## src/rtl/cpu_pkg.sv

```systemverilog
// cpu_pkg: shared multicycle-CPU types and constants used by the mult/div unit.
//   MD_OP_MULT / MD_OP_DIV : op encoding on the mult_div op port
//   md_state_t             : mult_div sequencer states
//   MD_WIDTH / MD_CNT_W    : default datapath width and matching iteration-counter width
package cpu_pkg;
  localparam int MD_WIDTH = 32;
  localparam int MD_CNT_W = $clog2(MD_WIDTH) + 1;
  localparam logic MD_OP_MULT = 1'b0;
  localparam logic MD_OP_DIV = 1'b1;
  typedef enum logic [1:0] {MD_IDLE, MD_MULT, MD_DIV, MD_FIN} md_state_t;
endpackage

```

## src/rtl/md_div_step.sv

```systemverilog
// md_div_step: one combinational restoring-division step on unsigned magnitudes.
//   rem_in   in  partial remainder
//   quo_in   in  dividend bits still to shift in, with quotient bits collecting at the bottom
//   divisor  in  divisor magnitude
//   rem_out  out next partial remainder
//   quo_out  out quo_in shifted left with the new quotient bit appended
module md_div_step #(
  parameter int WIDTH = 32
) (
  input  logic [WIDTH-1:0] rem_in,
  input  logic [WIDTH-1:0] quo_in,
  input  logic [WIDTH-1:0] divisor,
  output logic [WIDTH-1:0] rem_out,
  output logic [WIDTH-1:0] quo_out
);
  logic [WIDTH:0] shifted;
  logic [WIDTH+1:0] diff;
  always_comb begin
    shifted = {rem_in, quo_in[WIDTH-1]};
    diff = {1'b0, shifted} - {2'b00, divisor};
    // A borrow (negative trial difference) means the divisor did not fit: restore.
    rem_out = diff[WIDTH+1] ? shifted[WIDTH-1:0] : diff[WIDTH-1:0];
    quo_out = {quo_in[WIDTH-2:0], ~diff[WIDTH+1]};
  end
endmodule

```

## src/rtl/mult_div.sv

```systemverilog
// mult_div: iterative multiply (radix-2 Booth) / divide (restoring) unit producing HI/LO.
//   clk, reset   clock and asynchronous active-high reset
//   start        one-cycle request, sampled only while idle
//   op           0 = MULT, 1 = DIV
//   op_unsigned  only with MULT_DIV_UNSIGNED_EN defined: 1 = MULTU/DIVU
//   a, b         multiplicand/dividend and multiplier/divisor
//   busy         operation in progress
//   done         one-cycle completion pulse, hi/lo valid with it
//   div_zero     last accepted DIV had b == 0
//   hi, lo       MULT: upper/lower product; DIV: remainder/quotient
module mult_div
  import cpu_pkg::*;
#(
  parameter int WIDTH = MD_WIDTH
) (
  input  logic             clk,
  input  logic             reset,
  input  logic             start,
  input  logic             op,
`ifdef MULT_DIV_UNSIGNED_EN
  input  logic             op_unsigned,
`endif
  input  logic [WIDTH-1:0] a,
  input  logic [WIDTH-1:0] b,
  output logic             busy,
  output logic             done,
  output logic             div_zero,
  output logic [WIDTH-1:0] hi,
  output logic [WIDTH-1:0] lo
);
  localparam int CNT_W = $clog2(WIDTH) + 1;
  md_state_t state;
  logic op_r, sgn_r, sgn_in;
  logic [WIDTH-1:0] a_r, b_r, rem, quo, rem_nx, quo_nx;
  logic [WIDTH-1:0] b_mag, a_mag_in, mul_hi, div_hi, div_lo;
  logic [2*WIDTH:0] prod;
  logic [WIDTH:0] a_ext, acc_ext, booth_sum;
  logic [CNT_W-1:0] cnt;
`ifdef MULT_DIV_UNSIGNED_EN
  assign sgn_in = ~op_unsigned;
`else
  assign sgn_in = 1'b1;
`endif
  // Booth accumulator is worked one bit wider so that adding/subtracting the
  // most negative (or a large unsigned) multiplicand cannot overflow; the
  // subsequent shift brings the result back into WIDTH bits.
  always_comb begin
    a_ext = {sgn_r & a_r[WIDTH-1], a_r};
    acc_ext = {prod[2*WIDTH], prod[2*WIDTH:WIDTH+1]};
    booth_sum = (prod[1:0] == 2'b01) ? acc_ext + a_ext :
                (prod[1:0] == 2'b10) ? acc_ext - a_ext : acc_ext;
    b_mag = (sgn_r & b_r[WIDTH-1]) ? -b_r : b_r;
    a_mag_in = (sgn_in & a[WIDTH-1]) ? -a : a;
    // Booth treats b as signed; an unsigned b with its MSB set is worth 2^WIDTH more,
    // which only adds a to the upper half.
    mul_hi = prod[2*WIDTH:WIDTH+1] + ((!sgn_r && b_r[WIDTH-1]) ? a_r : '0);
    div_lo = (sgn_r & (a_r[WIDTH-1] ^ b_r[WIDTH-1])) ? -quo : quo;
    div_hi = (sgn_r & a_r[WIDTH-1]) ? -rem : rem;
  end
  md_div_step #(.WIDTH(WIDTH)) u_step (
    .rem_in (rem),
    .quo_in (quo),
    .divisor(b_mag),
    .rem_out(rem_nx),
    .quo_out(quo_nx)
  );
  always_ff @(posedge clk or posedge reset) begin
    if (reset) begin
      state <= MD_IDLE;
      busy <= 1'b0;
      done <= 1'b0;
      div_zero <= 1'b0;
      hi <= '0;
      lo <= '0;
      cnt <= '0;
      op_r <= 1'b0;
      sgn_r <= 1'b0;
      a_r <= '0;
      b_r <= '0;
      rem <= '0;
      quo <= '0;
      prod <= '0;
    end else begin
      done <= 1'b0;
      case (state)
        MD_IDLE: if (start) begin
          a_r <= a;
          b_r <= b;
          op_r <= op;
          sgn_r <= sgn_in;
          busy <= 1'b1;
          div_zero <= 1'b0;
          cnt <= CNT_W'(WIDTH);
          prod <= {{WIDTH{1'b0}}, b, 1'b0};
          rem <= '0;
          quo <= a_mag_in;
          state <= (op == MD_OP_MULT) ? MD_MULT : (b == '0) ? MD_FIN : MD_DIV;
        end
        MD_MULT: begin
          prod <= {booth_sum, prod[WIDTH:1]};
          cnt <= cnt - 1'b1;
          if (cnt == CNT_W'(1)) state <= MD_FIN;
        end
        MD_DIV: begin
          rem <= rem_nx;
          quo <= quo_nx;
          cnt <= cnt - 1'b1;
          if (cnt == CNT_W'(1)) state <= MD_FIN;
        end
        MD_FIN: begin
          busy <= 1'b0;
          done <= 1'b1;
          state <= MD_IDLE;
          // A divide by zero leaves hi/lo untouched and only raises the flag.
          if (op_r == MD_OP_DIV && b_r == '0) div_zero <= 1'b1;
          else if (op_r == MD_OP_DIV) {hi, lo} <= {div_hi, div_lo};
          else {hi, lo} <= {mul_hi, prod[WIDTH:1]};
        end
      endcase
    end
  end
endmodule

```

## config.mk

```make
export PLATFORM = asap7
export DESIGN_NAME = mult_div
export DESIGN_NICKNAME = d
export VERILOG_FILES = /design/src/rtl/cpu_pkg.sv /design/src/rtl/md_div_step.sv /design/src/rtl/mult_div.sv
export SDC_FILE = /design/constraint.sdc
export NUM_CORES = 1
export LEC_CHECK = 0
export BUFFER_PORTS_ARGS = -buffer_cell BUFx3_ASAP7_75t_R
export CELL_PAD_IN_SITES_DETAIL_PLACEMENT = 2
export CELL_PAD_IN_SITES_GLOBAL_PLACEMENT = 2
export CORE_MARGIN = 1.2
export CORE_UTILIZATION = 38
export CORNER = BC
export DETAILED_ROUTE_END_ITERATION = 12
export PLACE_DENSITY_LB_ADDON = 0.15
export SLEW_MARGIN = 0
export SYNTH_ARGS = -nofsm -noshare
export SYNTH_HDL_FRONTEND = slang
export SYNTH_SLANG_ARGS = --single-unit
```

## constraint.sdc

```tcl
# times in ps, capacitances in fF
create_clock -name clk -period 579 [get_ports clk]
set_input_delay 57.9 -clock clk [delete_from_list [all_inputs] [get_ports clk]]
set_output_delay 57.9 -clock clk [all_outputs]
set_load 1 [all_outputs]
```

==> summary.md, run 1 <==
| Metric | Value |
|---|---|
| Outcome | finished clean |
| Root buf cell | BUFx8 |
| Pint | 4.73 mW |
| CP max-delay cell | DFFASRHQNx1 |
| RR Startpoint | sgn_r$_DFFE_PP0P_ |
| CTS Buffer Depth | 3 |
| Reg2Reg Depth | 12 |
| Max stage delay on crit path | 74 ps |
| H-tree depth | 1 |
| Routed length per placed instance | 3.50 µm |
| Multi-input gate area | 241 µm² |
| Row cnt | 114 |
| Max Transition Viols Final | 0 |
| Design area | between 300 and 400 µm² |
| Delay-heaviest family, CP | simple AND/OR/NAND/NOR gates |
| Chip Width | 33.6 µm |
| Initial DRC Count | 639 |
| Crit. End Element | flop |
| WHS | 3.68 ps |
| Diodes inserted | 0 |
| Sw power | 3.83 mW |
| Gate count of the mapped netlist | 2838 |
| Pre-antenna DRT Iters | 4 |
| Combinational power share | 70.5% |
| Hold path depth | 2 |
| Top cells by area, synth | DFFASRHQNx1 (28%), XNOR2x2 (9.6%), OA21x2 (5.2%), AO21x1 (5.2%), NAND2x1 (4.8%) |
| Setup crit start kind | flop |
| Max Clock Freq | 2060 MHz |
| Worst slew margin | 21.6% |
| CP Max Fanout | 30 |
| Clock transition at path regs | 15 ps |
| Number of synthesized register bits | 270 |
| Synth cell types | 52 |
| Final Skew | 10.0 ps |
| Post-route ant nets | 0 |
| Synth warn | 1 |
| Dominant cell type by area after synthesis | DFFASRHQNx1 |
| Port Buf Inserts | 134 |
| CP Data Required Time | 641 ps |
| Initial Util | ~39% |
| RR Endpoint | rem[16]$_DFFE_PP0P_ |
| CP arrival | 548 ps |
| Leak Pwr | between 200 and 250 nW |
| Final setup vio count | 0 |
| Worst Hold Path EP | a_r[17]$_DFFE_PP0P_ |
| CP cell instances | OR2x2 -> BUFx3 -> OA211x2 -> XOR2x2 -> XNOR2x2 -> OR5x1 -> OR2x2 -> NOR2x1 -> AOI21x1 -> BUFx6f -> OR3x1 -> AO32x1 |
| Syn Area/Cell | 0.130 µm² |
| Die area | 1130 µm² |
| Post-CTS Setup Inserts | 0 |
| Final Hold Viols | 0 |
| Global-route wire length before repair | 17100 µm |
| Vias in the first global route | 27.0k |
| Share of cells above drive strength 1 | 38.3% |
| Core area | 957 µm² |
| Worst-margin pin slew | between 200 and 300 ps |
| Storage cell area | 102 µm² |
| Syn Std Cell Area | around 370 µm² |
| Top-count cell post-synth | DFFASRHQNx1 |
| CTS Buf Count | 18 |
| Via/cell ratio | 8.69 |
| Pin count of the biggest net entering global routing | 99 |
| DR vias | 29.6k |
| Placed cell areas | 387 µm² |
| Clk sink count | 270 |
| Die Y | approximately 34 µm |
| Top-area cell type share of the netlist area | 27.7% |
| Fraction of registers with async set/reset | 100% |
| RSZ-0062 raised after global routing | false |
| # IOs | approximately 140 |
| CTS tree | built |
| Max VDD drop | 7240 µV |
| DRC | 0 |
| Fin crit period | 486 ps |
| RePlAce Congestion | between 0.6 and 0.7 |
| Synth Flop Type | DFFASRHQNx1 |
| CP Class | reg -> reg |
| GRT Total Usage | between 10% and 20% |
| Post-CTS Resized | 0 |
| Layout Nets | 3175 |
| Synth top cells by count | DFFASRHQNx1 (270), BUFx2 (226), XNOR2x2 (221), AO21x1 (220), NAND2x1 (204) |
| Clock network fraction of design power | 7.6% |
| Final WL | 11900 µm |
| Setup TNS Final | 0 ps |
| Final core occ | 41.6% |
| Register share of total power | about 22% |
| Register-to-Register Setup Slack | 93 ps |
| GRT Residual Overflow | 0 |
| Part of the Yosys area used for sequential elements | between 20% and 30% |
| Period utilisation layout | 84.0% |
| Most repeated library cell on the critical path | OR2x2 |
| DP HPWL | 9110 µm |
| Area Growth Syn to Fin | 7.89% |
| Total buffers and inverters traversed by the critical path | 2 |
| Hold_sp | a[17] |
| Worst-Skew Late Latency | 74 ps |
| Number of max-cap violations | 0 |
| Switching share of total power | between 40% and 50% |
| Fillers | 5931 |
| Power Dens Cells | approximately 21000 nW/µm² |
| Hold Path Class | in -> reg |
## power groups by stage
stage	clock (mW)	sequential, mW	combinational (mW)
after CTS	0.657	1.87	6.01
after detailed placement	0	1.89	5.99
after global placement	0	1.87	5.93
after global routing	0.679	1.90	6.25
after floorplan	0	1.52	5.53
final	0.650	1.87	6.03
## sequential cells by signal, summed over array words and instances, names as in the netlist, 2 cells and up
register,cells
prod,65
a_r,32
b_r,32
hi,32
lo,32
quo,32
rem,32
cnt,6
state,2
## worst max-delay path by stage
stage               cells past startpoint              start             endpoint  slack, ps
floorplan                               1              reset   a_r[0]$_DFFE_PP0P_          7
global placement                       12  sgn_r$_DFFE_PP0P_  rem[11]$_DFFE_PP0P_        116
detailed placement                     12  sgn_r$_DFFE_PP0P_  rem[16]$_DFFE_PP0P_        109
CTS                                    12  sgn_r$_DFFE_PP0P_  rem[14]$_DFFE_PP0P_        104
global route                           12  sgn_r$_DFFE_PP0P_  rem[16]$_DFFE_PP0P_         81
finish                                 12  sgn_r$_DFFE_PP0P_  rem[16]$_DFFE_PP0P_         93
## timing repair
item,in CTS,in global routing
endpoints found under the setup margin,0,0
hold buffers,43,1
hold endpoints to repair,43,4
## cells by family (layout without fill, tap and decap cells)
kind of cell,after synthesis,count (layout),synth area share [%]
simple gates,844,844,20.8
compound gates,930,930,29.0
buf+inv,426,434,6.97
xor+xnor,292,292,12.7
other cells,1,270,0.0118
flops,270,270,27.7
fa+ha+maj,75,75,2.74
## final cells by class
cell class,count,area share [%]
clock buffer,28,1.84
inverter,190,2.10
sequential,270,25.7
clock inverter,4,0.154
tie,270,2.96
multi-input combinational,2141,60.6
tap,286,2.09
timing repair buffer,212,4.61
## cells in the final DEF, fill, tap and decap left out, drive strengths merged, types with 44 or more instances in the layout
cell type and instances:
BUF 240, TIEHI 270, XOR2 69, OR3 112, AND3 98, AO32 68, NAND2 204, AO21 220
XNOR2 223, MAJ 71, AND4 52, INV 193, OR4 44, OA21 189, AOI21 110, OA211 111
NOR2 71, OR2 121, DFFASRHQN 270, AND2 110, OAI21 65
## per-stage QoR
stage	setup slack, ps	power [mW]	std cells
floorplan	6.55	7.05	3107
global placement	116	7.80	3325
detailed placement	109	7.87	3325
CTS	104	8.54	3400
global route	80.7	8.83	3401
finish	92.7	8.56	3401
## per-layer routing
layer | GRT usage, % | wire length, µm
M6 | 0 | 0
M2 | 28.2 | 4640
M5 | 1.64 | 258
M3 | 27.1 | 6160
M4 | 2.10 | 851
M7 | 0 | 0
(Power assumes the default switching activity.)
==> run 2: changes to the inputs <==
- ABC_AREA: unset -> 1
- CORE_UTILIZATION: 38 -> 37
- clock period: 579 -> 400 ps (I/O delays scaled with it)
==> summary.md, run 2 <==
| Metric | Value |
|---|---|
| WHS | between 6 and 7 ps |
| CTS tree | built |
| Max Transition Viols Final | 0 |
| Crit. End Element | flop |
| M4 Routed Length | 1030 µm |
| Layout Nets | 4032 |
| Dominant cell type by area after synthesis | DFFASRHQNx1 |
| GRT Residual Overflow | 0 |
| CP arrival | approximately 450 ps |
| Register share of total power | 17.4% |
| Max Clock Freq | about 2600 MHz |
| Worst slew margin | 34.4% |
| Pint | 6.31 mW |
| H-tree depth | 1 |
| Routed length per placed instance | 3.15 µm |
| Final Skew | 9.76 ps |
| Row cnt | 120 |
| CTS Buffer Depth | 3 |
| Share of cells above drive strength 1 | 25.3% |
| Power Dens Cells | 29200 nW/µm² |
| Fillers | 7054 |
| Max reg flops | 65 |
| Diodes inserted | 0 |
| Register bank with the most flops | prod |
| Initial Util | 37.5% |
| CTS Buf Count | 18 |
| Synth top cells by count | AO21x1 (488), NOR2x1 (450), INVx1 (444), NAND2x1 (325), DFFASRHQNx1 (270) |
| Outcome | finished clean |
| Sw power | around 6.8 mW |
| Worst-Skew Late Latency | between 70 and 80 ps |
| Fin crit period | between 300 and 400 ps |
| Setup crit start kind | flop |
| Chip Width | 35.2 µm |
| Combinational power share | ~76% |
| Worst-margin pin slew | 210 ps |
| Number of max-cap violations | 0 |
| Reg2Reg Depth | 19 |
| Top cells by area, synth | DFFASRHQNx1 (26%), AO21x1 (11%), NOR2x1 (9.9%), OAI21x1 (7.2%), NAND2x1 (7.2%) |
| Final WL | 13500 µm |
| Design area | roughly 450 µm² |
| Initial DRC Count | 515 |
| Layout Cells excl Fill | 4273 |
| Number of synthesized register bits | 270 |
| Routed wl M3 | 6620 µm |
| Period utilisation layout | 97.8% |
| Clock transition at path regs | 15 ps |
| Pre-antenna DRT Iters | 4 |
| Final setup vio count | 0 |
| Switching share of total power | 51.7% |
| Gate count of the mapped netlist | 3433 |
| Leak Pwr | between 200 and 250 nW |
| Synth warn | 1 |
| Top-area cell type share of the netlist area | 25.8% |
| CP Class | reg -> reg |
| CP Max Fanout | 21 |
| Syn Std Cell Area | 397 µm² |
| Clock network fraction of design power | 6.8% |
| Commonest non-fill, non-tap cell in the layout | AO21x1 |
| RePlAce Congestion | approximately 0.6 |
| Most frequent cells in the layout | AO21x1 (488), NOR2x1 (450), INVx1 (440) |
| Port Buf Inserts | 134 |
| Synth Flop Type | DFFASRHQNx1 |
| Hold path depth | 4 |
| Storage cell area | 102 µm² |
| Syn Area/Cell | about 0.12 µm² |
| # IOs | roughly 140 |
| GRT Total Usage | 12.7% |
| Via/cell ratio | 7.76 |
| Placed cell areas | 425 µm² |
| Vias in the first global route | just over 30k |
| Synth cell types | 44 |
| Part of the Yosys area used for sequential elements | roughly 26% |
| DP HPWL | 10600 µm |
| Placed cells | 4054 |
| Multi-input gate area | ~260 µm² |
| Fraction of registers with async set/reset | 100% |
| Clk sink count | 270 |
| DRC | 0 |
| Die Y | 35.2 µm |
| Final Hold Viols | 0 |
| Pin count of the biggest net entering global routing | a little under 90 |
| Core area | between 1000 and 1500 µm² |
| DR vias | 33.2k |
| Total power | 13.1 mW |
| Global-route wire length before repair | 19500 µm |
| CP Data Required Time | 457 ps |
| Hold Path Class | in -> reg |
| Die area | 1240 µm² |
| Post-route ant nets | 0 |
| Root buf cell | BUFx8 |
| Top-count cell post-synth | AO21x1 |
| DRT M2 WL | 5660 µm |
| Area Growth Syn to Fin | 12.7% |
| Max VDD drop | 8000 µV |
run 2: power groups by stage:
| stage | sequential, mW | combinational, mW | clock (mW) |
|---|---|---|---|
| global route | 2.31 | 10.3 | 0.929 |
| CTS | 2.27 | 9.74 | 0.896 |
| finish | 2.27 | 9.91 | 0.890 |
| floorplan | 2.08 | 8.30 | 0 |
| global placement | 2.28 | 9.51 | 0 |
| detailed placement | 2.29 | 9.63 | 0 |
run 2: stage by stage:
step | worst slack (ps) | setup TNS [ps] | utilization [%]
after CTS | 0.916 | 0 | 41.9
after detailed placement | -0.332 | -1.08 | 40.1
final | 8.62 | 0 | 42.2
after global placement | 10.4 | 0 | 40.1
after global routing | -3.02 | -8.87 | 42.2
after floorplan | 8.99 | 0 | -
run 2: what timing repair did:
action                     4_1_cts  5_1_grt
hold buffers                   152        2
setup buffers                    1       31
hold endpoints to repair       185        2
gates cloned                     0        1
resized for setup                1        5
setup endpoints to repair        7       35
pin swaps                        1       11
run 2: worst paths after layout:
check | startpoint | endpoint | slack, ps
min in group asynchronous | reset | prod[37]$_DFFE_PP0P_ | 8
max | b_r[4]$_DFFE_PP0P_ | rem[18]$_DFFE_PP0P_ | 9
max in group asynchronous | reset | cnt[0]$_DFFE_PP0P_ | 237
min | a[8] | a_r[8]$_DFFE_PP0P_ | 6
max reg2reg | b_r[4]$_DFFE_PP0P_ | rem[18]$_DFFE_PP0P_ | 9
min reg2reg | lo[22]$_DFFE_PP0P_ | lo[22]$_DFFE_PP0P_ | 39
run 2: cell families after synthesis:
family,share of synthesized area (%)
AO/OA/AOI/OAI,32.3
XOR/XNOR,6.48
adder cells (fa/ha/maj),0.437
buffers and inverters,8.37
AND/OR/NAND/NOR,26.6
other,0.0110
flip-flops,25.8
run 2: cell type report:
class	instances	area share, %
Clock buffer	22	1.33
Clock inverter	10	0.473
Inverter	446	4.40
Multi-Input combinational cell	2543	58.5
Sequential cell	270	22.9
Tap cell	301	1.96
Tie cell	270	2.64
Timing Repair Buffer	411	7.76
run 2: worst max-delay path, cell delays in order (launching register included):
cell         delay (ps)
DFFASRHQNx1          55
BUFx3                20
NAND2x1               8
NOR2x1               16
NAND2x1              19
INVx1                17
AOI21x1              20
INVx1                16
NAND2x1              16
AOI21x1              10
NOR2x1               16
NOR2x1               22
NAND2x2              21
OAI21x1              13
NAND2x1              12
NAND2x1              15
NOR2x2               22
BUFx12f              21
NOR2x1               14
OAI21x1              11
run 2: metal layers:
| layer | vias up | GRT usage (%) | part of all wire, % |
|---|---|---|---|
| M1 | 12000 | - | - |
| M2 | 19500 | 31.8 | 42 |
| M3 | 1485 | 26.3 | 49 |
| M4 | 95 | 2.40 | 7.6 |
| M5 | 0 | 1.09 | 1.1 |
| M6 | 0 | 0 | 0 |
| M7 | - | 0 | 0 |
==> run 3: changes to the inputs <==
- PLACE_DENSITY: unset -> 0.85
- PLACE_DENSITY_LB_ADDON: 0.15 -> unset
==> summary.md, run 3 (synthesized netlist as in run 2, its figures left out) <==
| Metric | Value |
|---|---|
| GRT Residual Overflow | 0 |
| Crit. End Element | flop |
| Fin crit period | between 400 and 500 ps |
| Chip Width | 35.2 µm |
| Pin count of the biggest net entering global routing | 75 |
| Root buf cell | BUFx8 |
| Max reg flops | 65 |
| CTS Buf Count | 18 |
| # IOs | 135 |
| Share of cells above drive strength 1 | 26.0% |
| Die Y | 35.2 µm |
| Most frequent cells in the layout | AO21x1 (488), NOR2x1 (449), INVx1 (439) |
| Outcome | finished, violations left |
| Initial Util | a little under two fifths |
| DRC | 0 |
| Final setup vio count | 9 |
| Vias in the first global route | 30.9k |
| Routed length per placed instance | 3.26 µm |
| Row cnt | 120 |
| GRT Total Usage | 12.6% |
| Routed wl M3 | 7270 µm |
| Setup ws final | -3.81 ps |
| CP arrival | between 400 and 500 ps |
| CTS tree | built |
| Total power | 13.3 mW |
| Power Dens Cells | 29500 nW/µm² |
| Design area | 450 µm² |
| Max Transition Viols Final | 0 |
| Fillers | 6958 |
| H-tree depth | 1 |
| CTS Buffer Depth | 3 |
| Area Growth Syn to Fin | 13.4% |
| DR vias | between 30k and 40k |
| Commonest non-fill, non-tap cell in the layout | AO21x1 |
| Core area | 1060 µm² |
| Final WL | roughly 14000 µm |
| Global-route wire length before repair | 19300 µm |
| Initial DRC Count | 580 |
| Via/cell ratio | between 7 and 8 |
| CP Class | reg -> reg |
| RePlAce Congestion | 0.613 |
| Final Hold Viols | 0 |
| Hold Path Class | in -> reg |
| M4 Routed Length | 1260 µm |
| Post-place setup slack | -2.13 ps |
| Register bank with the most flops | prod |
| Final core occ | 42.5% |
| CP Data Required Time | 452 ps |
| Final Skew | 14.5 ps |
| Pre-antenna DRT Iters | 4 |
| Diodes inserted | 0 |
| Clock transition at path regs | 23 ps |
| Post-route ant nets | 0 |
| Failing checks | negative setup slack |
| CP Max Fanout | 22 |
| Period utilisation layout | 101% |
| DRT M2 WL | ~5200 µm |
| Worst-Skew Late Latency | 79 ps |
| Port Buf Inserts | 134 |
| Placed cell areas | around 420 µm² |
| Number of max-cap violations | 0 |
| Die area | 1240 µm² |
| Layout Nets | 4069 |
| Max VDD drop | 8730 µV |
| Worst-margin pin slew | ~200 ps |
| DP HPWL | between 9000 and 10000 µm |
| Clk sink count | between 200 and 300 |
| Setup crit start kind | flop |
| Leak Pwr | 251 nW |
| Register-to-Register Setup Slack | -4 ps |
| Max Clock Freq | 2480 MHz |
| Worst slew margin | between 30% and 40% |
## run 3: cell count changes in the layout (fill, tap and decap cells not counted), moves of 2 or more
cell,previous run,this run
INVx4,0,2
BUFx8,3,7
BUFx6f,14,16
BUFx2,156,174
BUFx3,242,261
INVx5,4,2
INVx3,2,0
## run 3: final timing paths
| check | to | cells after the start | start |
|---|---|---|---|
| hold / removal | b_r[14]$_DFFE_PP0P_ | 4 | b[14] |
| hold reg to reg | lo[22]$_DFFE_PP0P_ | 1 | lo[22]$_DFFE_PP0P_ |
| min in group asynchronous | hi[6]$_DFFE_PP0P_ | 5 | reset |
| setup reg to reg | rem[2]$_DFFE_PP0P_ | 18 | b_r[3]$_DFFE_PP0P_ |
| setup / recovery | rem[2]$_DFFE_PP0P_ | 18 | b_r[3]$_DFFE_PP0P_ |
| max in group asynchronous | div_zero$_DFFE_PP0P_ | 6 | reset |
## run 3: what timing repair did
item	4_1_cts	5_1_grt
hold endpoints to repair	147	2
hold buffers	169	2
setup buffers	4	67
pin swaps	1	22
setup endpoints to repair	21	32
gates cloned	0	0
gates resized for setup	0	9
## run 3: critical path, cell delays in order (launching register included)
cell         delay (ps)
DFFASRHQNx1          59
NAND2x2              16
NOR2x2               21
NAND2x2              20
BUFx3                21
OAI21x1               9
XNOR2x2              27
XOR2x2               26
NOR2x1               13
INVx1                12
NOR2x1               12
NOR2x1               12
AOI21x1              21
NAND2x2              10
NOR2x2                9
NOR2x2               14
BUFx6f               21
AO21x1               24
OAI21x1               9
## run 3: area by class of cell
class / count / area, µm² / share of cell area (%)
inverter: 446 / 19.7 / 4.38
clock buffer: 26 / 6.49 / 1.44
tie: 270 / 11.8 / 2.62
sequential: 270 / 102 / 22.7
clock inverter: 6 / 1.47 / 0.327
tap: 301 / 8.78 / 1.95
timing repair buffer: 449 / 37.7 / 8.39
multi-input combinational: 2542 / 262 / 58.1
## run 3: through the flow
step	TNS (ps)	cells	hold slack (ps)
2_1_floorplan	0	3702	36.9
5_1_grt	-218	4310	0.392
6_report	-21.4	4310	3.19
3_5_place_dp	-2.13	4036	38.3
3_3_place_gp	0	4036	37.9
4_1_cts	0	4241	0.0379
## run 3: metal layers
metal  vias to the layer above  part of all wire [%]  track usage, %
M7                           -                     0               0
M3                        2103                    52            27.1
M5                           2                   1.9            1.44
M1                       12100                     -               -
M2                       20000                    37            30.1
M4                         179                   9.0            2.04
M6                           0                 0.014               0
## run 3: power breakdown
group	internal, mW	leakage, nW	switching (mW)	total [mW]
clock network	0.470	7.10	0.447	0.917
logic	4.26	214	5.77	10.0
registers	1.65	30.5	0.661	2.31
total	6.38	251	6.88	13.3
